**src/rtl/fp_normalize_round.sv**
```systemverilog
// -----------------------------------------------------------------------------
// fp_normalize_round
// Post-adder stage of the FP32 add datapath. Takes the mantissa sum and
// carry-out from the CLA tree, normalizes it (one right shift on carry-out, or
// one left shift per cycle after cancellation), rounds to nearest-even and
// packs an IEEE-754 single. One operation in flight at a time.
//
// Parameters:
//   MANT_W  mantissa width including the hidden bit (default 24)
//   EXP_W   biased exponent width (default 8)
//
// Ports:
//   clk, rst                    clock, asynchronous active-high reset
//   in_valid / in_ready         input handshake (ready only in IDLE)
//   in_sign, in_exp, in_sum,
//   in_cout, in_grs             operand from the alignment/adder stages
//   out_valid / out_ready       output handshake; result held until taken
//   out_result                  packed {sign, exp, frac}
//   out_overflow                result rounded to +/-inf
//   out_underflow               nonzero input gave a subnormal or zero result
//
// Configuration macro:
//   FP_NORM_FLUSH_DENORM_EN     when defined, subnormal results flush to
//                               signed zero (underflow still flagged)
// -----------------------------------------------------------------------------
module fp_normalize_round #(
  parameter int MANT_W = 24,
  parameter int EXP_W  = 8
) (
  input  logic              clk,
  input  logic              rst,
  input  logic              in_valid,
  output logic              in_ready,
  input  logic              in_sign,
  input  logic [EXP_W-1:0]  in_exp,
  input  logic [MANT_W-1:0] in_sum,
  input  logic              in_cout,
  input  logic [2:0]        in_grs,
  output logic              out_valid,
  input  logic              out_ready,
  output logic [31:0]       out_result,
  output logic              out_overflow,
  output logic              out_underflow
);

  localparam int                FRAC_W   = MANT_W - 1;
  // Exponent is carried one bit wider so a round-up past EXP_MAX is visible.
  localparam logic [EXP_W:0]    EXP_MAX  = {1'b0, {EXP_W{1'b1}}};
  localparam logic [EXP_W:0]    EXP_ONE  = {{EXP_W{1'b0}}, 1'b1};
  localparam logic [MANT_W-1:0] MANT_ONE = {1'b1, {FRAC_W{1'b0}}};

  typedef enum logic [2:0] {
    S_IDLE,
    S_RSHIFT,
    S_LSHIFT,
    S_ROUND,
    S_DONE
  } state_t;

  state_t            state, state_nx;
  logic              sign, sign_nx;
  logic [MANT_W-1:0] m, m_nx;
  logic [EXP_W:0]    e, e_nx;
  logic              g, g_nx, r, r_nx, s, s_nx;
  logic [31:0]       res_nx;
  logic              ovf_nx, unf_nx;

  logic              up;
  logic [MANT_W:0]   m_sum;
  logic [MANT_W-1:0] m_rnd;
  logic [EXP_W:0]    e_rnd, exp_fld, e_inc, e_dec;
  logic              rnd_ovf, rnd_unf;
  logic [31:0]       rnd_res, inf_res;

  assign in_ready  = (state == S_IDLE) && !rst;
  assign out_valid = (state == S_DONE);

  assign e_inc   = e + EXP_ONE;
  assign e_dec   = e - EXP_ONE;
  assign inf_res = {sign, {EXP_W{1'b1}}, {FRAC_W{1'b0}}};

  // Round-to-nearest-even on the current {m, g, r, s} and pack the result.
  always_comb begin
    up    = g & (r | s | m[0]);
    m_sum = {1'b0, m} + {{MANT_W{1'b0}}, up};
    if (m_sum[MANT_W]) begin
      m_rnd = MANT_ONE;
      e_rnd = e_inc;
    end else begin
      m_rnd = m_sum[MANT_W-1:0];
      e_rnd = e;
    end
    // A subnormal that rounds up into the hidden bit becomes the smallest normal.
    exp_fld = (e_rnd == '0 && m_rnd[MANT_W-1]) ? EXP_ONE : e_rnd;
    rnd_ovf = (exp_fld >= EXP_MAX);
    rnd_unf = (exp_fld == '0);
    if (rnd_ovf) rnd_res = inf_res;
    else         rnd_res = {sign, exp_fld[EXP_W-1:0], m_rnd[FRAC_W-1:0]};
`ifdef FP_NORM_FLUSH_DENORM_EN
    if (rnd_unf && m_rnd[FRAC_W-1:0] != '0)
      rnd_res = {sign, {(EXP_W + FRAC_W){1'b0}}};
`else
`endif
  end

  always_comb begin
    // NOTE: every signal gets a default first so no path can infer a latch.
    state_nx = state;
    sign_nx  = sign;
    m_nx     = m;
    e_nx     = e;
    g_nx     = g;
    r_nx     = r;
    s_nx     = s;
    res_nx   = out_result;
    ovf_nx   = out_overflow;
    unf_nx   = out_underflow;

    unique case (state)
      S_IDLE: begin
        if (in_valid && in_ready) begin
          sign_nx = in_sign;
          m_nx    = in_sum;
          e_nx    = {1'b0, in_exp};
          {g_nx, r_nx, s_nx} = in_grs;
          if (!in_cout && in_sum == '0 && in_grs == 3'b000) begin
            res_nx   = '0;
            ovf_nx   = 1'b0;
            unf_nx   = 1'b0;
            state_nx = S_DONE;
          end else if (in_cout)        state_nx = S_RSHIFT;
          else if (in_sum[MANT_W-1])   state_nx = S_ROUND;
          else                         state_nx = S_LSHIFT;
        end
      end

      S_RSHIFT: begin
        m_nx = {1'b1, m[MANT_W-1:1]};
        g_nx = m[0];
        r_nx = g;
        s_nx = r | s;
        e_nx = e_inc;
        if (e_inc == EXP_MAX) begin
          res_nx   = inf_res;
          ovf_nx   = 1'b1;
          unf_nx   = 1'b0;
          state_nx = S_DONE;
        end else begin
          state_nx = S_ROUND;
        end
      end

      S_LSHIFT: begin
        if (m[MANT_W-1] || e == '0) begin
          state_nx = S_ROUND;
        end else if (e == EXP_ONE) begin
          e_nx     = '0;
          state_nx = S_ROUND;
        end else begin
          m_nx = {m[MANT_W-2:0], g};
          g_nx = r;
          r_nx = s;
          // Look at the bit that becomes the MSB so the final shift also
          // hands over to ROUND without an extra idle step.
          if (m[MANT_W-2]) begin
            e_nx     = e_dec;
            state_nx = S_ROUND;
          end else if (e_dec <= EXP_ONE) begin
            e_nx     = '0;
            state_nx = S_ROUND;
          end else begin
            e_nx = e_dec;
          end
        end
      end

      S_ROUND: begin
        m_nx     = m_rnd;
        e_nx     = e_rnd;
        res_nx   = rnd_res;
        ovf_nx   = rnd_ovf;
        unf_nx   = rnd_unf;
        state_nx = S_DONE;
      end

      S_DONE: begin
        if (out_ready) state_nx = S_IDLE;
      end

      default: state_nx = S_IDLE;
    endcase
  end

  always_ff @(posedge clk or posedge rst) begin
    if (rst) begin
      state         <= S_IDLE;
      sign          <= 1'b0;
      m             <= '0;
      e             <= '0;
      g             <= 1'b0;
      r             <= 1'b0;
      s             <= 1'b0;
      out_result    <= '0;
      out_overflow  <= 1'b0;
      out_underflow <= 1'b0;
    end else begin
      // NOTE: non-blocking so every register samples pre-edge values.
      state         <= state_nx;
      sign          <= sign_nx;
      m             <= m_nx;
      e             <= e_nx;
      g             <= g_nx;
      r             <= r_nx;
      s             <= s_nx;
      out_result    <= res_nx;
      out_overflow  <= ovf_nx;
      out_underflow <= unf_nx;
    end
  end

endmodule

```
**config.mk**
```make
export PLATFORM = asap7
export DESIGN_NAME = fp_normalize_round
export DESIGN_NICKNAME = d
export VERILOG_FILES = /design/src/rtl/fp_normalize_round.sv
export SDC_FILE = /design/constraint.sdc
export NUM_CORES = 1
export LEC_CHECK = 0
export CAP_MARGIN = 10
export CORE_AREA = 1 1 14 14.2
export CORNER = WC
export DETAILED_ROUTE_END_ITERATION = 12
export DIE_AREA = 0 0 15 15.2
export DONT_BUFFER_PORTS = 1
export PLACE_DENSITY_LB_ADDON = 0.3
export SLEW_MARGIN = 20
export SYNTH_ARGS = -nofsm -noshare
export SYNTH_HDL_FRONTEND = slang
export SYNTH_SLANG_ARGS = --single-unit
export TNS_END_PERCENT = 10
```
**constraint.sdc**
```tcl
# times in ps, capacitances in fF
create_clock -name clk -period 780 [get_ports clk]
set_input_delay 39 -clock clk [delete_from_list [all_inputs] [get_ports clk]]
set_output_delay 39 -clock clk [all_outputs]
set_load 2 [all_outputs]
```
## Yosys cells after proc, flatten, opt, wreduce, memory -nomap -nowiden

Index checks and enable logic that the tools add are counted.

- Logic and storage cells: 101
- Register bits: 74
- Output and inout port bits: 36
- Input port bits: 41

- Equal/unequal tests: 13
- Bitwise logic cells: 3
- Mux-type cells: 45
- Reduce and logical (&&, ||, !) cells: 25
- Add/sub/neg operators: 3
- $lt $le $gt $ge: 2

Operators by type and width:

| cell | count |
|---|---|
| $mux W24 | 4 |
| $mux W32 | 3 |
| $pmux W24 S4 | 1 |
| $pmux W32 S3 | 1 |
| $mux W9 | 7 |
| $pmux W9 S4 | 1 |
| $mux W31 | 1 |
| $logic_not A9 Y1 | 3 |
| $add A24 B1 Y25 | 1 |
| $logic_not A24 Y1 | 1 |
| $mux W3 | 8 |
| $pmux W3 S5 | 1 |
| $mux W1 | 12 |
| $pmux W1 S3 | 4 |
| $reduce_and A4 Y1 | 3 |
| $add A9 B1 Y9 const B | 1 |
| $eq A9 B1 Y1 const B | 1 |
| $eq A9 B8 Y1 const B | 1 |
| $ge A9 B8 Y1 const B | 1 |
| $le A9 B1 Y1 const B | 1 |
| $sub A9 B1 Y9 const B | 1 |
| $eq A3 B2 Y1 const B | 2 |
| $logic_not A3 Y1 | 2 |
| $ne A2 B1 Y1 const B | 3 |
| other kinds (16) | 27 |

## Longest topological paths before layout

Gate-level depths: netlist (run 1).

- Depth after elaboration: 11
- Mapped depth: 11

## Worst setup path after synthesis (run 1)

No wires, ideal clock.

- Path type: input -> register
- Start: input rst
- End: register s
- Arrival: 621.0 ps
- Slack: 125.0 ps
- Data required time: 746.0 ps
- Setup time: 34.0 ps
- Buffers on the path: 0
- Stages: 6
- Cell sequence: INVx1 AND2x2 NAND2x1 OA211x2 INVx1 OA21x2

- Cells in the longest elaborated chain, start to end: 5

Ends and longest elaborated chain:

| element | line | text |
|---|---|---|
| start, declared | 31 | `input logic rst,` |
| $logic_not A1 Y1 (no line) | -- |  |
| $logic_and A1 B1 Y1 | 75 | `assign in_ready = (state == S_IDLE) && !rst;` |
| net in_ready | 33 | `output logic in_ready,` |
| $logic_and A1 B1 Y1 | 121 | `if (in_valid && in_ready) begin` |
| $ne A2 B1 Y1 (no line) | -- |  |
| $reduce_and A2 Y1 (no line) | -- |  |
| end signal, assigned | 214 | `s <= s_nx;` |
| end, declared | 64 | `logic g, g_nx, r, r_nx, s, s_nx;` |

The timed path passes the listed nets, and every way through them passes these cells.
A chain may end at the register's enable or synchronous reset.

## Final worst setup path (run 1)

- Start: register m[22]
- End: register out_result[7]

- Cells in the longest elaborated chain, start to end: 8

Ends and longest elaborated chain:

| element | line | text |
|---|---|---|
| start, declared | 62 | `logic [MANT_W-1:0] m, m_nx;` |
| start signal, assigned | 210 | `m <= m_nx;` |
| $add A24 B1 Y25 * | 85 | `m_sum = {1'b0, m} + {{MANT_W{1'b0}}, up};` |
| $mux W9 | 86 | `if (m_sum[MANT_W]) begin` |
| $logic_not A9 Y1 | 94 | `exp_fld = (e_rnd == '0 && m_rnd[MANT_W-1]) ? EXP_ONE : e_rnd;` |
| $logic_and A1 B1 Y1 | 94 |  |
| $mux W9 | 94 |  |
| $ge A9 B8 Y1 | 95 | `rnd_ovf = (exp_fld >= EXP_MAX);` |
| $mux W31 * | 97 | `if (rnd_ovf) rnd_res = inf_res;` |
| $pmux W32 S3 * | 119 | `unique case (state)` |
| end signal, assigned | 215 | `out_result <= res_nx;` |
| end, declared | 41 | `output logic [31:0] out_result,` |

Mark *: on every way between the ends. The rest lies on a longest branch, timed or not.

==> results.md, run 1 <==
- Class of the worst hold path: input pin to register
- Critical path's largest stage delay: about 140 ps
- Critical path class: register to register
- Cell row count: 48
- Routability Congestion: between 0.5 and 0.6
- Fraction of the mapped netlist area in simple logic gates: 19.95%
- Pin count of the biggest net entering global routing: 42
- CP most frequent cell: OR4x1
- Status: finished clean
- Clock Sinks: 74
- Global-route wire length before repair: approximately 3200 um
- Setup TNS: 0 ps
- Family with the most delay on the worst path: simple AND/OR/NAND/NOR gates
- Slew margin rel.: 28.73%
- I/O pin total: 77
- Fin crit share: between 90% and 100%
- Pwr Density: 7825 nW/um2
- Overall power: a little over 0.7 mW
- Post-DP HPWL: approximately 1500 um
- Mapped cell area: 82.30 um2
- Critical Path AT: between 700 and 800 ps
- Core Box Area: 168.0 um2
- # diodes: 0
- Area Overhead vs Synth: 9.920%
- Largest family of logic cells by synthesized area: compound AO/OA/AOI/OAI gates
- Top-area cell type share of the netlist area: approximately a third
- Xor-xnor portion of the synthesized cell area: roughly 6%
- Endpoints failing setup: 0
- Count leader, synth: INVx1
- Vias per inst: 8.332
- Mean Syn Cell Area: 0.1323 um2
- Slowest CP cell: DFFASRHQNx1
- Routed WL: 2067 um
- Flop and latch count out of synthesis: between 70 and 80
- CP Max Fanout: 10
- Peak supply drop: 2.117 mV
- GR Overflow Total: 0
- Router iterations before antenna repair: 4
- Yosys cell types: 36
- Crit path cell chain: OR4x1 > OR5x1 > NOR2x1 > XNOR2x2 > AND5x1 > OR4x1 > OAI22x1
- Starting density of the core: between 40% and 50%
- Vias in the first global route: about 6,000
- Post-Route Skew: just under 9 ps
- Die area: 228.0 um2
- Post-synth top cells: 92 x INVx1, 74 x DFFASRHQNx1, 40 x BUFx2
- Clock tree from TritonCTS: built
- Max_cap viols: 0
- DP Area: about 86 um2
- Peak Freq: around 1400 MHz
- Post-route ant nets: 0
- Vias: 6,774
- Worst path required time: 843 ps
- Buf/Inv on CP: 0
- Ranking of synthesized cells by area: DFFASRHQNx1 34%, INVx1 4.9%, OAI22x1 4.6%, XNOR2x2 4.5%, OA21x2 4.3%
- Wire length per cell: 2.542 um
- Hold_ws: ~1.8 ps
- Initial DRC Count: 250
- GR Util All Layers: around 11%
- PortBufs: 0
- CTS buffer count: 9
- Die X: ~15 um
- Startpoint types: register
- Layout Nets: 753
- CTS Root Buffer Type: BUFx4
- CP endpoint kind: register
- Min cycle time layout: between 700 and 800 ps
- Asr flop ratio synth: between 90% and 100%
- RSZ-0062 raised after global routing: no
- Drt drc: 0
- Clock buffer depth: 2
- Leakage: 783.2 nW
- Most used DFF post-synth: DFFASRHQNx1
- H-Tree Depth: 3
- Worst skew pair latency: 98 ps
- Worst-path clk slew: approximately 44 ps
- Slew @ Worst Pin: about 230 ps
- Final core utilization: ~54%
- Adder-cell share of the synthesized area: 0%
- Sequential element share of the synthesized area: between 30 and 40%
- Largest area contributor in the netlist: DFFASRHQNx1
- Endpoints failing hold: 0
- Die Y: approximately 15 um
- Final Slew Violations: 0
- Design area: about 90 um2
- Post-synthesis compound-gate area fraction: 30.65%
- Yosys Warn Count: 1
- Fraction of layout cells with a size suffix above 1: between 20% and 30%
- Syn Inst Count: between 600 and 700
[routing by layer]
metal | share of wire (%) | wire length (um) | track usage (%) | vias to the layer above
M2 | 34 | 708 | 25.88 | 3713
M4 | 14 | 292 | 3.384 | 79
M1 | - | - | - | 2355
M5 | 5.4 | 111 | 4.185 | 0
M7 | 0 | 0 | 0 | -
M3 | 46 | 955 | 20.59 | 627
M6 | 0 | 0 | 0 | 0
[path summary, 6_finish.rpt]
| check | depth (start not counted) | slack, ps | startpoint | endpoint |
|---|---|---|---|---|
| worst max-delay path | 7 | 77 | m[22] | out_result[7] |
| worst min-delay path | 4 | 2 | in_sum[17] | m[17] |
| worst max register to register | 7 | 77 | m[22] | out_result[7] |
| worst min register to register | 1 | 82 | out_result[15] | out_result[15] |
| max in group asynchronous | 4 | 666 | rst | m[20] |
| min in group asynchronous | 4 | 11 | rst | out_result[31] |
[where the power goes]
part           internal, mW  switching, mW
logic                 0.213          0.242
registers             0.146         0.0480
clock network        0.0211         0.0378
[tightest hold or removal path, stage by stage]
cell and delay [ps]:
INVx1 7, OA222x2 33, AND3x1 36, AOI21x1 13
[what timing repair did]
| action | in CTS | in global routing |
|---|---|---|
| hold buffers | 30 | 2 |
| endpoints found under the hold margin | 57 | 2 |
| setup buffers | 0 | 0 |
[stage by stage]
step / worst slack [ps] / cells
2_1_floorplan: 125.0 / 695
3_3_place_gp: 104.9 / 765
3_5_place_dp: 93.80 / 765
4_1_cts: 85.35 / 811
5_1_grt: 65.42 / 813
6_report: 76.82 / 813
[cell type report]
cell class	count	area, um2
tap	96	2.799
clock inverter	7	0.9477
sequential	74	28.05
inverter	92	4.053
fill	915	77.49
tie	74	3.237
multi-input combinational	408	46.48
timing repair buffer	53	3.980
clock buffer	9	0.9185
[logic make-up after synthesis]
group	Yosys count
buffers and inverters	139
DFF	74
and+or+nand+nor	175
AOI/OAI and AO/OA	203
xor gates and xnor gates	30
other	1
[cells in the final DEF (no fill, tap or decap), drive strengths merged, types with 8 or more instances in the layout]
cell type	netlist	layout
AND3	30	30
OAI22	26	26
AND2	17	17
OR5	8	8
OR4	20	20
TIEHI	1	74
AOI22	8	8
INV	92	98
DFFASRHQN	74	74
BUF	47	62
OR3	33	33
XNOR2	25	25
NOR2	13	13
OA21	35	35
AOI21	20	20
AO21	36	36
AO222	11	11
OA222	11	11
OAI21	12	12
OR2	9	9
AO221	14	14
NAND2	30	30
AO22	13	13
[flip-flops by register name, indices dropped and copies added (netlist names)]
signal / cells
s: 1
m: 24
out_result: 32
out_overflow: 1
e: 9
g: 1
state: 3
sign: 1
out_underflow: 1
r: 1
Power figures use the tool's default switching activity.
==> inputs of run 2 (changes only) <==
==> constraint.sdc (replaced) <==
# times in ps, capacitances in fF
create_clock -name clk -period 780 [get_ports clk]
set_input_delay 78 -clock clk [delete_from_list [all_inputs] [get_ports clk]]
set_output_delay 78 -clock clk [all_outputs]
set_load 2 [all_outputs]
==> results.md, run 2 (synthesis gave the netlist of run 1 again) <==
- Final core utilization: 52.78% (-1.1 points)
- DP Area: 86.20 um2 (unchanged)
- Critical R2R Capture: out_result[7]
- Post-CTS Setup Bufs: 0 (unchanged)
- Worst path required time: 842 ps (about the same)
- Overall power: 0.7025 mW (-0.77%)
- GR Overflow Total: 0 (unchanged)
- Worst hold path depth: 3 (-1)
- # diodes: 0 (unchanged)
- Starting density of the core: 49.00% (unchanged)
- Status: finished clean
- Cts repair resizes: 0
- PortBufs: 0 (unchanged)
- CP startpoint: m[22]
- CP most frequent cell: OR4x1
- Leakage: 757.8 nW (-3.3%)
- Slew margin rel.: 28.12% (-0.61 points)
- Vias: 6,510 (-3.9%)
- M3 usage: 19.69% (-0.90 points)
- Design area: 88.65 um2 (-2.0%)
- Leading cell types in the layout, fill and taps excluded: 91 x INVx1, 74 x DFFASRHQNx1, 74 x TIEHIx1
- Post-Layout Cell Count: 789 (-3.0%)
- Family with the most delay on the worst path: simple AND/OR/NAND/NOR gates
- Vias in the first global route: 5,776 (-2.4%)
- H-Tree Depth: 3 (unchanged)
- Largest register FFs: 32 (unchanged)
- GR Util All Layers: 10.77% (-0.21 points)
- Placed Cells: 765 (unchanged)
- Wire length per cell: 2.565 um (+0.90%)
- Post-DP HPWL: 1495 um (unchanged)
- Routability Congestion: 0.5851 (unchanged)
- Reg with most FFs: out_result
- Peak supply drop: 2.138 mV (+1.0%)
- Routing usage on M2: 25.56% (-0.32 points)
- Routed WL: 2024 um (-2.1%)
- Clock Sinks: 74 (unchanged)
- Vias per inst: 8.251 (-0.97%)
- Buf/Inv on CP: 0 (unchanged)
- Slowest CP cell: DFFASRHQNx1
- Clock buffer depth: 2 (unchanged)
- Class of the worst hold path: input pin to register
- Post-route ant nets: 0 (unchanged)
- CTS Root Buffer Type: BUFx4
- Worst-path clk slew: 43 ps (about the same)
- RSZ-0062 raised after global routing: no
- Global-route wire length before repair: 3136 um (-2.0%)
- Crit path cell chain: OR4x1 > OR5x1 > NOR2x1 > XNOR2x2 > AND5x1 > OR4x1 > OAI22x1
- CTS buffer count: 9 (unchanged)
- Largest registers: out_result (32), m (24), e (9)
- Initial DRC Count: 199 (-20%)
- Endpoints failing hold: 0 (unchanged)
- Reg-to-reg setup timing slack: 77 ps (about the same)
- Die X: 15 um (unchanged)
- Min cycle time layout: 703.0 ps (-0.1679 ps)
- Cell count along the critical path: 7 (unchanged)
- Router iterations before antenna repair: 4 (unchanged)
- Fin crit share: 90.13% (about the same)
- Pin count of the biggest net entering global routing: 44 (+4.8%)
- Drt drc: 0 (unchanged)
- Peak Freq: 1422 MHz (about the same)
- Area Overhead vs Synth: 7.706%
- I/O pin total: 77 (unchanged)
- Die area: 228.0 um2 (unchanged)
- Fraction of layout cells with a size suffix above 1: 24.24% (-2.5 points)
- Critical path class: register to register
- Core Box Area: 168.0 um2 (unchanged)
- Endpoints failing setup: 0 (unchanged)
- CP endpoint kind: register
- Post-Route Skew: 8.241 ps (-0.4491 ps)
- Startpoint types: register
- Layout Nets: 729 (-3.2%)
- Critical path's largest stage delay: 134 ps (about the same)
- Cell row count: 48 (unchanged)
- Critical Path AT: 765 ps (about the same)
- R2R depth: 7 (unchanged)
- Worst Setup EP: out_result[7]
- Slew @ Worst Pin: 230.0 ps (+1.952 ps)
- Final Slew Violations: 0 (unchanged)
- Clock tree from TritonCTS: built
- Worst skew pair latency: 98 ps (about the same)
- Max_cap viols: 0 (unchanged)
- M4 Use GR: 3.384% (unchanged)
- Most common cell after layout, fill and taps aside: INVx1
- Pwr Density: 7924 nW/um2 (+1.3%)
- Worst r2r src: m[22]
- GRT busiest layer: M2
- Setup TNS: 0 ps (unchanged)
- CP Max Fanout: 10 (unchanged)
- Die Y: 15.20 um (unchanged)
## run 2: metrics by stage
stage               setup WS (ps)  hold slack, ps
floorplan                   85.97           79.38
global placement            104.9           82.78
detailed placement          93.80           83.42
CTS                         85.35           2.082
global route                65.42           5.434
finish                      76.99           7.435
## run 2: where the power goes
part           internal [mW]  switching (mW)  total [mW]
logic                  0.209           0.240       0.450
clock network         0.0211          0.0376      0.0588
registers              0.146          0.0481       0.194
## run 2: timing repair
action	in CTS	in global routing
setup endpoints to repair	0	0
hold endpoints to repair	40	1
hold buffers	7	1
## run 2: worst min-delay path by stage
stage	from	endpoint	slack [ps]
6_report	out_ready	state[2]	7
5_1_grt	out_ready	state[2]	5
4_1_cts	in_exp[0]	e[0]	2
3_5_place_dp	out_result[3]	out_result[3]	83
3_3_place_gp	out_result[15]	out_result[15]	83
2_1_floorplan	out_result[1]	out_result[1]	79
## run 2: layout make-up
| class | instances | area (um2) |
|---|---|---|
| Clock inverter | 7 | 0.9477 |
| Clock buffer | 9 | 0.9185 |
| Tap cell | 96 | 2.799 |
| Tie cell | 74 | 3.237 |
| Timing Repair Buffer | 29 | 2.158 |
| Sequential cell | 74 | 28.05 |
| Multi-Input combinational cell | 408 | 46.48 |
| Fill cell | 907 | 79.32 |
| Inverter | 92 | 4.053 |
## run 2: per-layer routing
layer / wire length (um) / up-vias
M1: - / 2307
M2: 720 / 3592
M3: 912 / 536
M4: 265 / 75
M5: 126 / 0
M6: 0 / 0
M7: 0 / -
## run 2: tightest hold or removal path: stages
cell and delay [ps]:
BUFx2 19, OR3x1 22, NAND2x1 12
